<file path="config.mk">
export PLATFORM = asap7
export DESIGN_NAME = seq_divider_n
export DESIGN_NICKNAME = d
export VERILOG_FILES = /design/src/rtl/seq_divider_n.sv
export SDC_FILE = /design/constraint.sdc
export NUM_CORES = 1
export LEC_CHECK = 0
export ABC_AREA = 1
export BUFFER_PORTS_ARGS = -buffer_cell BUFx2_ASAP7_75t_R
export CORE_AREA = 1 1 17.9 18.1
export CORNER = BC
export DETAILED_ROUTE_END_ITERATION = 7
export DIE_AREA = 0 0 18.9 19.1
export GPL_TIMING_DRIVEN = 0
export MAX_ROUTING_LAYER = M5
export PLACE_DENSITY_LB_ADDON = 0.05
export SETUP_SLACK_MARGIN = 40.0
export SYNTH_ARGS = -nofsm -noshare
export SYNTH_HDL_FRONTEND = slang
export SYNTH_SLANG_ARGS = --single-unit
</file>
<file path="constraint.sdc">
# times in ps, capacitances in fF
create_clock -name clk -period 440 [get_ports clk]
set_input_delay 44 -clock clk [delete_from_list [all_inputs] [get_ports clk]]
set_output_delay 44 -clock clk [all_outputs]
set_load 1 [all_outputs]
</file>
<file path="src/rtl/seq_divider_n.sv">
// seq_divider_n: multi-cycle restoring divider, one quotient bit per clock.
// Each trial subtraction goes through a single adder_n (divisor inverted,
// carry-in 1); a carry-out of 1 means "no borrow", so the difference is kept.
// Optional feature macro: SEQ_DIV_SIGNED_EN enables two's-complement divide
// when signed_op=1. Without it signed_op is ignored and every divide is
// unsigned. Vectors are [0:BITS-1] with bit 0 as the MSB.
//
// Handshake: start is sampled only while idle (busy=0 and done=0). An accepted
// start latches dividend/divisor on that edge; done pulses for one cycle when
// quotient/remainder/div_by_zero become valid, and they hold until the next
// result is loaded. busy is high from the cycle after accept until done.
// Requests seen while busy or during done are dropped, not queued.

// Plain ripple-free adder: {cout, sum} = a + b + cin.
module adder_n #(
    parameter int BITS = 32
) (
    input  logic [0:BITS-1] a,
    input  logic [0:BITS-1] b,
    input  logic            cin,
    output logic [0:BITS-1] sum,
    output logic            cout
);
    assign {cout, sum} = {1'b0, a} + {1'b0, b} + {{BITS{1'b0}}, cin};
endmodule

module seq_divider_n #(
    parameter int BITS = 32
) (
    input  logic            clk,
    input  logic            rst,
    input  logic            start,
    input  logic            signed_op,
    input  logic [0:BITS-1] dividend,
    input  logic [0:BITS-1] divisor,
    output logic            busy,
    output logic            done,
    output logic [0:BITS-1] quotient,
    output logic [0:BITS-1] remainder,
    output logic            div_by_zero
);
    localparam int              CW   = $clog2(BITS + 1);
    localparam logic [0:CW-1]   LAST = CW'(BITS - 1);
    localparam logic [0:BITS-1] ONE  = BITS'(1);

    typedef enum logic [1:0] {
        IDLE = 2'd0,
        RUN  = 2'd1,
        FIX  = 2'd2,
        DONE = 2'd3
    } state_t;

    state_t          state_q;
    state_t          state_d;
    logic [0:CW-1]   cnt_q;
    logic [0:BITS-1] rem_q;     // partial remainder (magnitude)
    logic [0:BITS-1] dvd_q;     // dividend shifting out, quotient shifting in
    logic [0:BITS-1] dsr_q;     // divisor magnitude
    logic            neg_q_q;   // negate quotient in FIX
    logic            neg_r_q;   // negate remainder in FIX

    logic            accept;
    logic            dsr_zero;
    logic            dvd_neg;
    logic            dsr_neg;
    logic [0:BITS-1] dvd_mag;
    logic [0:BITS-1] dsr_mag;

    // Operand sign handling: only the signed build looks at signed_op.
`ifdef SEQ_DIV_SIGNED_EN
    assign dvd_neg = signed_op & dividend[0];
    assign dsr_neg = signed_op & divisor[0];
`else
    logic unused_signed_op;
    assign unused_signed_op = signed_op;
    assign dvd_neg = 1'b0;
    assign dsr_neg = 1'b0;
`endif

    // Magnitudes as unsigned values; the most-negative value maps to itself,
    // which is already its correct unsigned magnitude.
    assign dvd_mag  = dvd_neg ? (~dividend + ONE) : dividend;
    assign dsr_mag  = dsr_neg ? (~divisor + ONE) : divisor;
    assign dsr_zero = (divisor == '0);
    assign accept   = (state_q == IDLE) && start;

    // Trial subtraction: shifted {rem, next dividend bit} minus divisor,
    // one bit wider than the operands so the shifted remainder never overflows.
    logic [0:BITS]   partial;
    logic [0:BITS]   trial_b;
    logic [0:BITS]   diff;
    logic            no_borrow;
    logic [0:BITS-1] rem_next;

    assign partial = {rem_q, dvd_q[0]};
    assign trial_b = ~{1'b0, dsr_q};

    adder_n #(.BITS(BITS + 1)) u_sub (
        .a    (partial),
        .b    (trial_b),
        .cin  (1'b1),
        .sum  (diff),
        .cout (no_borrow)
    );

    assign rem_next = no_borrow ? diff[1:BITS] : partial[1:BITS];

    // State register.
    always_ff @(posedge clk or posedge rst) begin
        if (rst) begin
            state_q <= IDLE;
        end else begin
            state_q <= state_d;
        end
    end

    // Next state and status outputs.
    always_comb begin
        state_d = state_q;
        busy    = 1'b0;
        done    = 1'b0;
        case (state_q)
            IDLE: begin
                if (start) begin
                    state_d = dsr_zero ? DONE : RUN;
                end
            end
            RUN: begin
                busy = 1'b1;
                if (cnt_q == LAST) begin
                    state_d = FIX;
                end
            end
            FIX: begin
                busy    = 1'b1;
                state_d = DONE;
            end
            DONE: begin
                done    = 1'b1;
                state_d = IDLE;
            end
            default: state_d = IDLE;
        endcase
    end

    // Datapath: operand capture, one quotient bit per RUN cycle, sign fix-up.
    always_ff @(posedge clk or posedge rst) begin
        if (rst) begin
            cnt_q       <= '0;
            rem_q       <= '0;
            dvd_q       <= '0;
            dsr_q       <= '0;
            neg_q_q     <= 1'b0;
            neg_r_q     <= 1'b0;
            quotient    <= '0;
            remainder   <= '0;
            div_by_zero <= 1'b0;
        end else begin
            if (accept) begin
                if (dsr_zero) begin
                    // Zero divisor: answer immediately with the raw dividend.
                    quotient    <= '1;
                    remainder   <= dividend;
                    div_by_zero <= 1'b1;
                end else begin
                    cnt_q   <= '0;
                    rem_q   <= '0;
                    dvd_q   <= dvd_mag;
                    dsr_q   <= dsr_mag;
                    neg_q_q <= dvd_neg ^ dsr_neg;
                    neg_r_q <= dvd_neg;
                end
            end else if (state_q == RUN) begin
                cnt_q <= cnt_q + CW'(1);
                rem_q <= rem_next;
                dvd_q <= {dvd_q[1:BITS-1], no_borrow};
            end else if (state_q == FIX) begin
                quotient    <= neg_q_q ? (~dvd_q + ONE) : dvd_q;
                remainder   <= neg_r_q ? (~rem_q + ONE) : rem_q;
                div_by_zero <= 1'b0;
            end
        end
    end
endmodule

</file>
==> results of run 1 <==
==> state kept, by name, indices dropped and copies added, names as in the netlist <==
signal       cells
cnt_q            6
div_by_zero      1
dsr_q           32
dvd_q           32
quotient        32
rem_q           32
remainder       32
state_q          2
==> worst max-delay path: stages (launching register included) <==
cell,delay (ps)
DFFASRHQNx1,60
INVx1,25
NAND2x1,18
NAND2x2,18
NOR2x2,14
INVx4,9
NOR2x2,13
AOI21x1,13
OAI21x1,13
AOI21x1,48
BUFx6f,30
NOR2x1,13
OAI21x1,9
==> final timing paths <==
path,from,endpoint,slack (ps),cells after the start
min in group asynchronous,rst,quotient[6],5,4
max in group asynchronous,rst,dsr_q[27],338,6
setup reg to reg,rem_q[16],rem_q[1],129,12
hold reg to reg,dvd_q[8],quotient[8],37,1
setup / recovery,rem_q[16],rem_q[1],129,12
hold / removal,divisor[1],dsr_q[1],4,3
==> per-stage QoR <==
stage / instance area, sq um / std cells / utilization / setup TNS [ps]
after floorplan: 175 / 1498 / - / 0
after global placement: 188 / 1757 / 0.658 / -1367
after global routing: 198 / 1829 / 0.690 / 0
after detailed placement: 189 / 1760 / 0.661 / 0
final: 198 / 1829 / 0.690 / 0
after CTS: 197 / 1826 / 0.689 / 0
==> cell type report <==
cell class | count | share of cell area
plain buffers | 54 | 0.0235
clock buffers | 21 | 0.0206
clock inverters | 11 | 0.00745
inverters | 248 | 0.0560
multi-input cells | 858 | 0.445
flip-flops and latches | 169 | 0.324
well taps | 126 | 0.0186
tie cells | 169 | 0.0374
repair buffers | 173 | 0.0676
==> layout by cell type, fill, tap and decap left out, types with 10 or more instances in the layout <==
cell,count
OR4x1,10
AOI22x1,34
NOR2x1,165
NAND2x1,118
AND3x1,40
INVx1,238
OAI22x1,10
OAI21x1,98
XNOR2x2,24
XOR2x2,27
DFFASRHQNx1,169
AND2x2,53
AOI21x1,54
AO21x1,187
BUFx10,16
TIEHIx1,169
BUFx2,212
==> per-layer routing <==
metal  track usage  share of wire  up-vias  wire, um
M6               -              0        0         0
M2           0.301           0.39     6667      1430
M5          0.0274          0.023        0        84
M3           0.259           0.50      706      1850
M4          0.0209          0.080       88       294
M1               -              -     4755         -
M7               -              0        -         0
==> logic make-up (layout without fill, tap and decap cells) <==
family | count (synthesis) | in the layout
adders and majority gates | 2 | 2
DFF | 169 | 169
other | 1 | 169
and+or+nand+nor | 413 | 413
AOI/OAI and AO/OA | 391 | 391
xor gates and xnor gates | 52 | 52
buffers and inverters | 302 | 507
==> reports/results.txt, run 1 <==
Layout Nets - 1,759
max_slew headroom - 0.656
post-synthesis instance total - 1,330
GRT Overall Usage - 0.163
Commonest cells post-synth - INVx1 (239), AO21x1 (187), DFFASRHQNx1 (169)
Hold WC Path Type - input port to flip-flop
Max Slew Vio Count - 0
post-DP HPWL - 2970 um
Cell Area, Synth - 168 sq um
Fillers - 1,700
Avg Inst Size Synth - 0.126 sq um
Core Box Area - 287 sq um
Chip Width - 18.9 um
synthesis-stage register bit count - 169
cell taking the most area after synthesis - DFFASRHQNx1
area of the multi-input gates - 88.0 sq um
Synth cell types - 32
Worst Tran Pin Value - 110 ps
fin crit share - 0.707
XOR/XNOR share of the synthesized area - 0.0498
IO Pins - 135
Die Ht - 19.1 um
Compound-Gate Fraction of Synth Area - 0.246
largest net degree at the start of global routing - 64
antenna-violating nets left - 0
Seq/Total Area, Yosys - 0.382
Layout area overhead - 17.9%
DR vias - 12,216
Die ar. - 361 sq um
setup bufs post-CTS - 0
hold_buf cts - 34
placer congestion estimate - 0.675
Min Hold Slack - 3.58 ps
crit-path max FO - 10
TritonRoute pass-1 iters - 4
fmax - 3220 MHz
Post-synth ARST share - 1.00
Storage cell area - 64.1 sq um
Setup WS pre-CTS - 138 ps
top-count cell post-synth - INVx1
crit end category - flip-flop
RSZ-0062 raised after global routing - no
global-route wire length before repair - 5730 um
kind of critical path - flip-flop to flip-flop
adder-cell area share of the yosys netlist - 0.00200
CP Data Required Time - 487 ps
# setup viols final - 0
status - completed
effective utilization at floorplan - 0.585
PostCTS Resize Cnt - 0
final hold vios - 0
Overflow after GRT - 0
Buffers on Ports - 133
worst clock skew - 5.98 ps
Top FF cell, synth - DFFASRHQNx1
CTS root buf - BUFx4
1st-iter DRT viols - 224
area share of the largest cell type after synthesis - 0.382
Max Cap Viol - 0
Clock Latency Late Sink - 65 ps
crit path time final - 311 ps
CP arrival - 358 ps
post-synthesis simple-gate area fraction - 0.226
top cells by area, synth - DFFASRHQNx1 (38%), AO21x1 (9.8%), NOR2x1 (8.6%)
# rows - 63
Num CTS Buffers - 17
Residual DRC - 0
Startpoint Class - flip-flop
CTS sink count - 169
Ant. Diodes - 0
layout cell share with drive strength beyond 1 - 0.233
wire per inst - 2.00 um
Final WS setup - 129 ps
CTS tree - done
Reg clk slew, reported paths - 17 ps
Via density - 6.68
vias in the first global route - 11,229
Post-Route WL - 3660 um
Max clock buf depth - 2
H-tree Lvls - 4
main combinational cell family by area after synthesis - compound AO/OA/AOI/OAI gates
synth warn - 1
Power of run 1 is left out: the tool's default activity adds up to more than one toggle a clock period on the data nets, which glitch-free logic cannot reach.
==> inputs of run 2 (changes only) <==
--- a/config.mk
+++ b/config.mk
@@ -7,10 +7,10 @@
 export LEC_CHECK = 0
 export ABC_AREA = 1
 export BUFFER_PORTS_ARGS = -buffer_cell BUFx2_ASAP7_75t_R
-export CORE_AREA = 1 1 17.9 18.1
+export CORE_AREA = 1 1 18.8 19
 export CORNER = BC
 export DETAILED_ROUTE_END_ITERATION = 7
-export DIE_AREA = 0 0 18.9 19.1
+export DIE_AREA = 0 0 19.8 20
 export GPL_TIMING_DRIVEN = 0
 export MAX_ROUTING_LAYER = M5
 export PLACE_DENSITY_LB_ADDON = 0.05
==> constraint.sdc (replaced) <==
# times in ps, capacitances in fF
create_clock -name clk -period 280 [get_ports clk]
set_input_delay 28 -clock clk [delete_from_list [all_inputs] [get_ports clk]]
set_output_delay 28 -clock clk [all_outputs]
set_load 1 [all_outputs]
==> reports/results.txt, run 2 (synthesis results as in run 1) <==
# rows - 66 (+4.8%)
fin crit share - 0.900 (+0.194)
crit end category - flip-flop
layout cell share with drive strength beyond 1 - 0.324 (+0.0912)
Min Hold Slack - 2.18 ps (-1.40 ps)
GRT Overall Usage - 0.163 (+0.000366)
largest net degree at the start of global routing - 74 (+16%)
most common cell after layout, fill and taps aside - BUFx2
Worst Tran Pin Value - 166 ps (+55.7 ps)
RSZ-0062 raised after global routing - yes
# setup viols final - 0 (unchanged)
Design Area, Final - 215 sq um (+8.6%)
Cell Count, Final, Fillers Out - 2,019 (+10%)
1st-iter DRT viols - 187 (-17%)
wire length on M4 - 411 um (+40%)
placer congestion estimate - 0.651 (-3.6%)
antenna-violating nets left - 0 (unchanged)
Chip Width - 19.8 um (+4.8%)
IO Pins - 135 (unchanged)
wire per inst - 2.01 um (+0.73%)
vias in the first global route - 12,168 (+8.4%)
DR vias - 13,195 (+8.0%)
M2 WL - 1560 um (+9.2%)
Buffers on Ports - 133 (unchanged)
CP Data Required Time - 328 ps (-159 ps)
CTS sink count - 169 (unchanged)
Clock Latency Late Sink - 65 ps (about the same)
crit-path max FO - 5 (-5)
Layout area overhead - 28.0%
total negative slack - 0 ps (unchanged)
CTS tree - done
Residual DRC - 0 (unchanged)
worst clock skew - 5.38 ps (-0.599 ps)
fmax - 3970 MHz (+23%)
TritonRoute pass-1 iters - 4 (unchanged)
CP arrival - 300 ps (-58 ps)
Reg clk slew, reported paths - 14 ps (-3 ps)
global-route wire length before repair - 6290 um (+9.7%)
Hold WC Path Type - input port to flip-flop
M3 WL - 2020 um (+9.3%)
Die Ht - 20 um (+4.7%)
Max clock buf depth - 2 (unchanged)
effective utilization at floorplan - 0.530 (-0.0555)
Post-Route WL - 4060 um (+11%)
Die ar. - 396 sq um (+9.7%)
area post-placement - 189 sq um (about the same)
Via density - 6.54 (-2.2%)
crit path time final - 252 ps (-58.8 ps)
status - completed
max_slew headroom - 0.481 (-0.174)
post-DP HPWL - 3000 um (+0.99%)
Max Cap Viol - 0 (unchanged)
Core Box Area - 317 sq um (+10%)
final hold vios - 0 (unchanged)
# placed instances - 1,765 (+0.28%)
kind of critical path - flip-flop to flip-flop
Max Slew Vio Count - 0 (unchanged)
Ant. Diodes - 0 (unchanged)
Startpoint Class - flip-flop
Layout Nets - 1,944 (+11%)
H-tree Lvls - 4 (unchanged)
most frequent cells in the layout - BUFx2 (268), INVx1 (224), AO21x1 (187)
Overflow after GRT - 0 (unchanged)
CTS root buf - BUFx4
Num CTS Buffers - 17 (unchanged)
==> run 2: changes by cell type in the layout (fill, tap and decap cells not counted), sizes merged <==
| cell | before | now |
|---|---|---|
| BUF | 248 | 430 |
| INV | 257 | 259 |
| CKINVDC | 2 | 1 |
| NOR2 | 171 | 172 |
==> run 2: path summary, 6_finish.rpt <==
check                        startpoint       endpoint  slack (ps)  cells past startpoint
min in group asynchronous           rst    quotient[9]          11                      5
hold / removal             dividend[14]  remainder[14]           2                      4
max in group asynchronous           rst      dsr_q[30]         133                      7
setup reg to reg              rem_q[16]      rem_q[31]          28                     14
setup / recovery              rem_q[16]      rem_q[31]          28                     14
hold reg to reg               dvd_q[24]   quotient[24]          36                      1
==> run 2: per-layer routing <==
metal / share of wire / GRT usage / vias to the layer above
M7: 0 / - / -
M1: - / - / 5125
M2: 0.38 / 0.312 / 7291
M3: 0.50 / 0.256 / 696
M4: 0.10 / 0.0230 / 83
M5: 0.018 / 0.0196 / 0
M6: 0 / - / 0
==> run 2: timing repair <==
action	in CTS	in global routing
hold endpoints to repair	87	3
setup endpoints to repair	168	145
resized for setup	43	22
setup buffers	107	6
hold buffers	104	3
pin swaps	36	2
cloned	2	1
==> run 2: through the flow <==
stage / utilization / worst slack, ps
global route: 0.678 / 20.5
floorplan: - / 21.2
global placement: 0.596 / -18.2
finish: 0.678 / 27.9
CTS: 0.674 / 31.1
detailed placement: 0.598 / -19.0
==> run 2: layout make-up <==
type,count,area (sq um)
timing repair buffer,357,28.5
tap,132,3.85
clock buffer,19,3.78
fill,1806,102
clock inverter,12,1.33
buffer,54,5.25
tie,169,7.39
sequential,169,64.1
multi-input combinational,859,89.2
inverter,248,11.3
==> run 2: worst max-delay path, stage by stage (launching register included) <==
cell and delay [ps]:
DFFASRHQNx1 50, BUFx3 20, NAND2x2 9, NAND2x2 12, NOR2x2 13, INVx4 9
NOR2x2 11, AOI21x1 13, OAI21x1 12, AOI21x1 15, BUFx6f 19, BUFx6f 15
AND2x4 13, OAI21x1 7, NAND2x1 12
Power of run 2 is left out for the same reason.
==> inputs of run 3 (changes only) <==
--- a/config.mk
+++ b/config.mk
@@ -5,12 +5,11 @@
 export SDC_FILE = /design/constraint.sdc
 export NUM_CORES = 1
 export LEC_CHECK = 0
-export ABC_AREA = 1
 export BUFFER_PORTS_ARGS = -buffer_cell BUFx2_ASAP7_75t_R
-export CORE_AREA = 1 1 18.8 19
+export CORE_AREA = 1 1 18.2 18.4
 export CORNER = BC
 export DETAILED_ROUTE_END_ITERATION = 7
-export DIE_AREA = 0 0 19.8 20
+export DIE_AREA = 0 0 19.2 19.4
 export GPL_TIMING_DRIVEN = 0
 export MAX_ROUTING_LAYER = M5
 export PLACE_DENSITY_LB_ADDON = 0.05
==> reports/results.txt, run 3 <==
area of the multi-input gates - 82.9 sq um (-7.0%)
vias in the first global route - 11,255 (-7.5%)
Fillers - 1,610 (-11%)
Setup WS pre-CTS - -44.2 ps (-25.2 ps)
fmax - 3190 MHz (-20%)
post-synthesis simple-gate area fraction - 0.152 (-0.0742)
adder-cell area share of the yosys netlist - 0.0130 (+0.0110)
Residual DRC - 0 (unchanged)
Final Core Density - 0.670 (-0.00798)
Top FF cell, synth - DFFASRHQNx1
Commonest cells post-synth - DFFASRHQNx1 (169), INVx1 (124), AO21x1 (85)
Max Cap Viol - 0 (unchanged)
crit path time final - 313 ps (+61.3 ps)
crit-path max FO - 5 (unchanged)
M4 usage - 0.0264 (+0.00345)
Clock Latency Late Sink - 64 ps (about the same)
Max Slew Vio Count - 0 (unchanged)
CTS sink count - 169 (unchanged)
Layout area overhead - 26.9%
DR vias - 12,423 (-5.9%)
M2 WL - 1450 um (-7.4%)
Num CTS Buffers - 17 (unchanged)
H-tree Lvls - 4 (unchanged)
XOR/XNOR share of the synthesized area - 0.0555 (+0.00575)
# placed instances - 1,512 (-14%)
Final WS setup - -33.4 ps (-61.3 ps)
status - finished, violations left
CTS tree - done
Seq/Total Area, Yosys - 0.409 (+0.0269)
kind of critical path - flip-flop to flip-flop
Ant. Diodes - 0 (unchanged)
Synth cell types - 41 (+28%)
Layout Nets - 1,640 (-16%)
# rows - 64 (-3.0%)
CTS root buf - BUFx4
Avg Inst Size Synth - 0.145 sq um (+15%)
# setup viols final - 33 (+33)
Chip Width - 19.2 um (-3.0%)
crit end category - flip-flop
TritonRoute pass-1 iters - 4 (unchanged)
Post-Route WL - 3870 um (-4.7%)
failing checks - hold timing, setup timing
PwrDens - 38,100 nW/um^2
Startpoint Class - flip-flop
max_slew headroom - 0.549 (+0.0681)
M3 WL - 1960 um (-3.1%)
Die Ht - 19.4 um (-3.0%)
post-synthesis instance total - 1,081 (-19%)
fin crit share - 1.12 (+0.219)
M2 track utilization from global routing - 0.303 (-0.00879)
most frequent cells in the layout - BUFx2 (286), DFFASRHQNx1 (169), TIEHIx1 (169)
top-count cell post-synth - DFFASRHQNx1
Overflow after GRT - 0 (unchanged)
placer congestion estimate - 0.666 (+2.3%)
global-route wire length before repair - 5950 um (-5.4%)
Post-synth ARST share - 1.00 (unchanged)
most common cell after layout, fill and taps aside - BUFx2
antenna-violating nets left - 0 (unchanged)
wire per inst - 2.26 um (+12%)
Min Hold Slack - -1.76 ps (-3.93 ps)
Compound-Gate Fraction of Synth Area - 0.301 (+0.0550)
Via density - 7.26 (+11%)
main combinational cell family by area after synthesis - compound AO/OA/AOI/OAI gates
RSZ-0062 raised after global routing - yes
largest net degree at the start of global routing - 76 (+2.7%)
Cell Count, Final, Fillers Out - 1,710 (-15%)
CP arrival - 361 ps (+60 ps)
Hold WC Path Type - input port to asynchronous set/reset pin
Worst VDD drop - 12,700 uV
Die ar. - 372 sq um (-5.9%)
CP Data Required Time - 327 ps (about the same)
Storage cell area - 64.1 sq um (unchanged)
R2R Setup Slk - -33 ps (-61 ps)
effective utilization at floorplan - 0.528 (-0.00178)
Max clock buf depth - 2 (unchanged)
Worst Tran Pin Value - 144 ps (-21.8 ps)
Reg clk slew, reported paths - 13 ps (about the same)
final hold vios - 1 (+1)
layout cell share with drive strength beyond 1 - 0.451 (+0.126)
synthesis-stage register bit count - 169 (unchanged)
Cell Area, Synth - 157 sq um (-6.6%)
total negative slack - -848 ps (-848 ps)
GRT Max-Usage Layer - M2
worst clock skew - 5.04 ps (-0.334 ps)
GRT Overall Usage - 0.164 (+0.000789)
IO Pins - 135 (unchanged)
GR Util M3 - 0.260 (+0.00476)
1st-iter DRT viols - 391 (+110%)
Core Box Area - 297 sq um (-6.3%)
Pleak - 0.111 uW
cell taking the most area after synthesis - DFFASRHQNx1
top cells by area, synth - DFFASRHQNx1 (41%), OA211x2 (5.8%), AOI21x1 (5.4%)
Buffers on Ports - 133 (unchanged)
wire length on M4 - 389 um (-5.4%)
area share of the largest cell type after synthesis - 0.409 (+0.0269)
synth warn - 1 (unchanged)
post-DP HPWL - 2920 um (-2.7%)
run 3: changes by cell type after synthesis, sizes merged, moves of 21 or more:
cell / change
XNOR2: +23
OA21: +42
OAI21: -86
NOR2: -154
XOR2: -21
AO32: +32
OA211: +78
AO21: -100
NAND2: -60
INV: -120
run 3: path summary, 6_finish.rpt:
kind / cells after the start / endpoint / startpoint
setup / recovery: 11 / rem_q[4] / rem_q[29]
hold / removal: 4 / quotient[27] / rst
setup reg to reg: 11 / rem_q[4] / rem_q[29]
hold reg to reg: 1 / remainder[0] / remainder[0]
max in group asynchronous: 5 / rem_q[8] / rst
min in group clk: 4 / dsr_q[29] / divisor[29]
run 3: metrics by stage:
step                      power [uW]  instance area [sq um]
after CTS                       7420                    196
final                           7580                    199
after detailed placement        6320                    179
after global routing            7810                    199
after floorplan                 5670                    165
after global placement          6290                    178
run 3: cells by family after synthesis:
family                     after synthesis
AOI/OAI and AO/OA                      403
xor gates and xnor gates                54
adders and majority gates               15
buffers and inverters                  190
DFF                                    169
other                                    1
and+or+nand+nor                        249
run 3: power breakdown:
group | switching, uW | internal, uW
logic | 2270 | 2520
clock network | 357 | 402
registers | 481 | 1550
total | 3110 | 4480
run 3: what timing repair did:
action,in CTS,in global routing
resized for setup,38,20
pin swaps,30,22
setup buffers,36,16
setup endpoints to repair,66,101
hold buffers,102,11
gates cloned,2,1
endpoints found under the hold margin,139,11
run 3: layout make-up:
type                    instances  share of cell area
repair buffers                303               0.122
tie cells                     169              0.0372
multi-input cells             721               0.417
clock inverters                10             0.00418
plain buffers                  62              0.0298
clock buffers                  20              0.0194
inverters                     128              0.0293
well taps                     128              0.0188
flip-flops and latches        169               0.322
run 3: per-layer routing:
metal | vias up | share of wire
M7 | - | 0
M6 | 0 | 0
M5 | 0 | 0.021
M4 | 85 | 0.10
M3 | 781 | 0.50
M2 | 6935 | 0.37
M1 | 4622 | -
run 3: worst max-delay path, cell delays in order (launching register included):
cell,delay (ps)
DFFASRHQNx1,55
XNOR2x2,27
AND4x1,21
OA31x2,24
OA21x2,18
OA211x2,21
AO21x2,19
AO21x2,28
BUFx6f,19
AND3x1,21
XNOR2x2,22
AO32x1,17
Note: power is estimated with default switching activity, not from simulation.
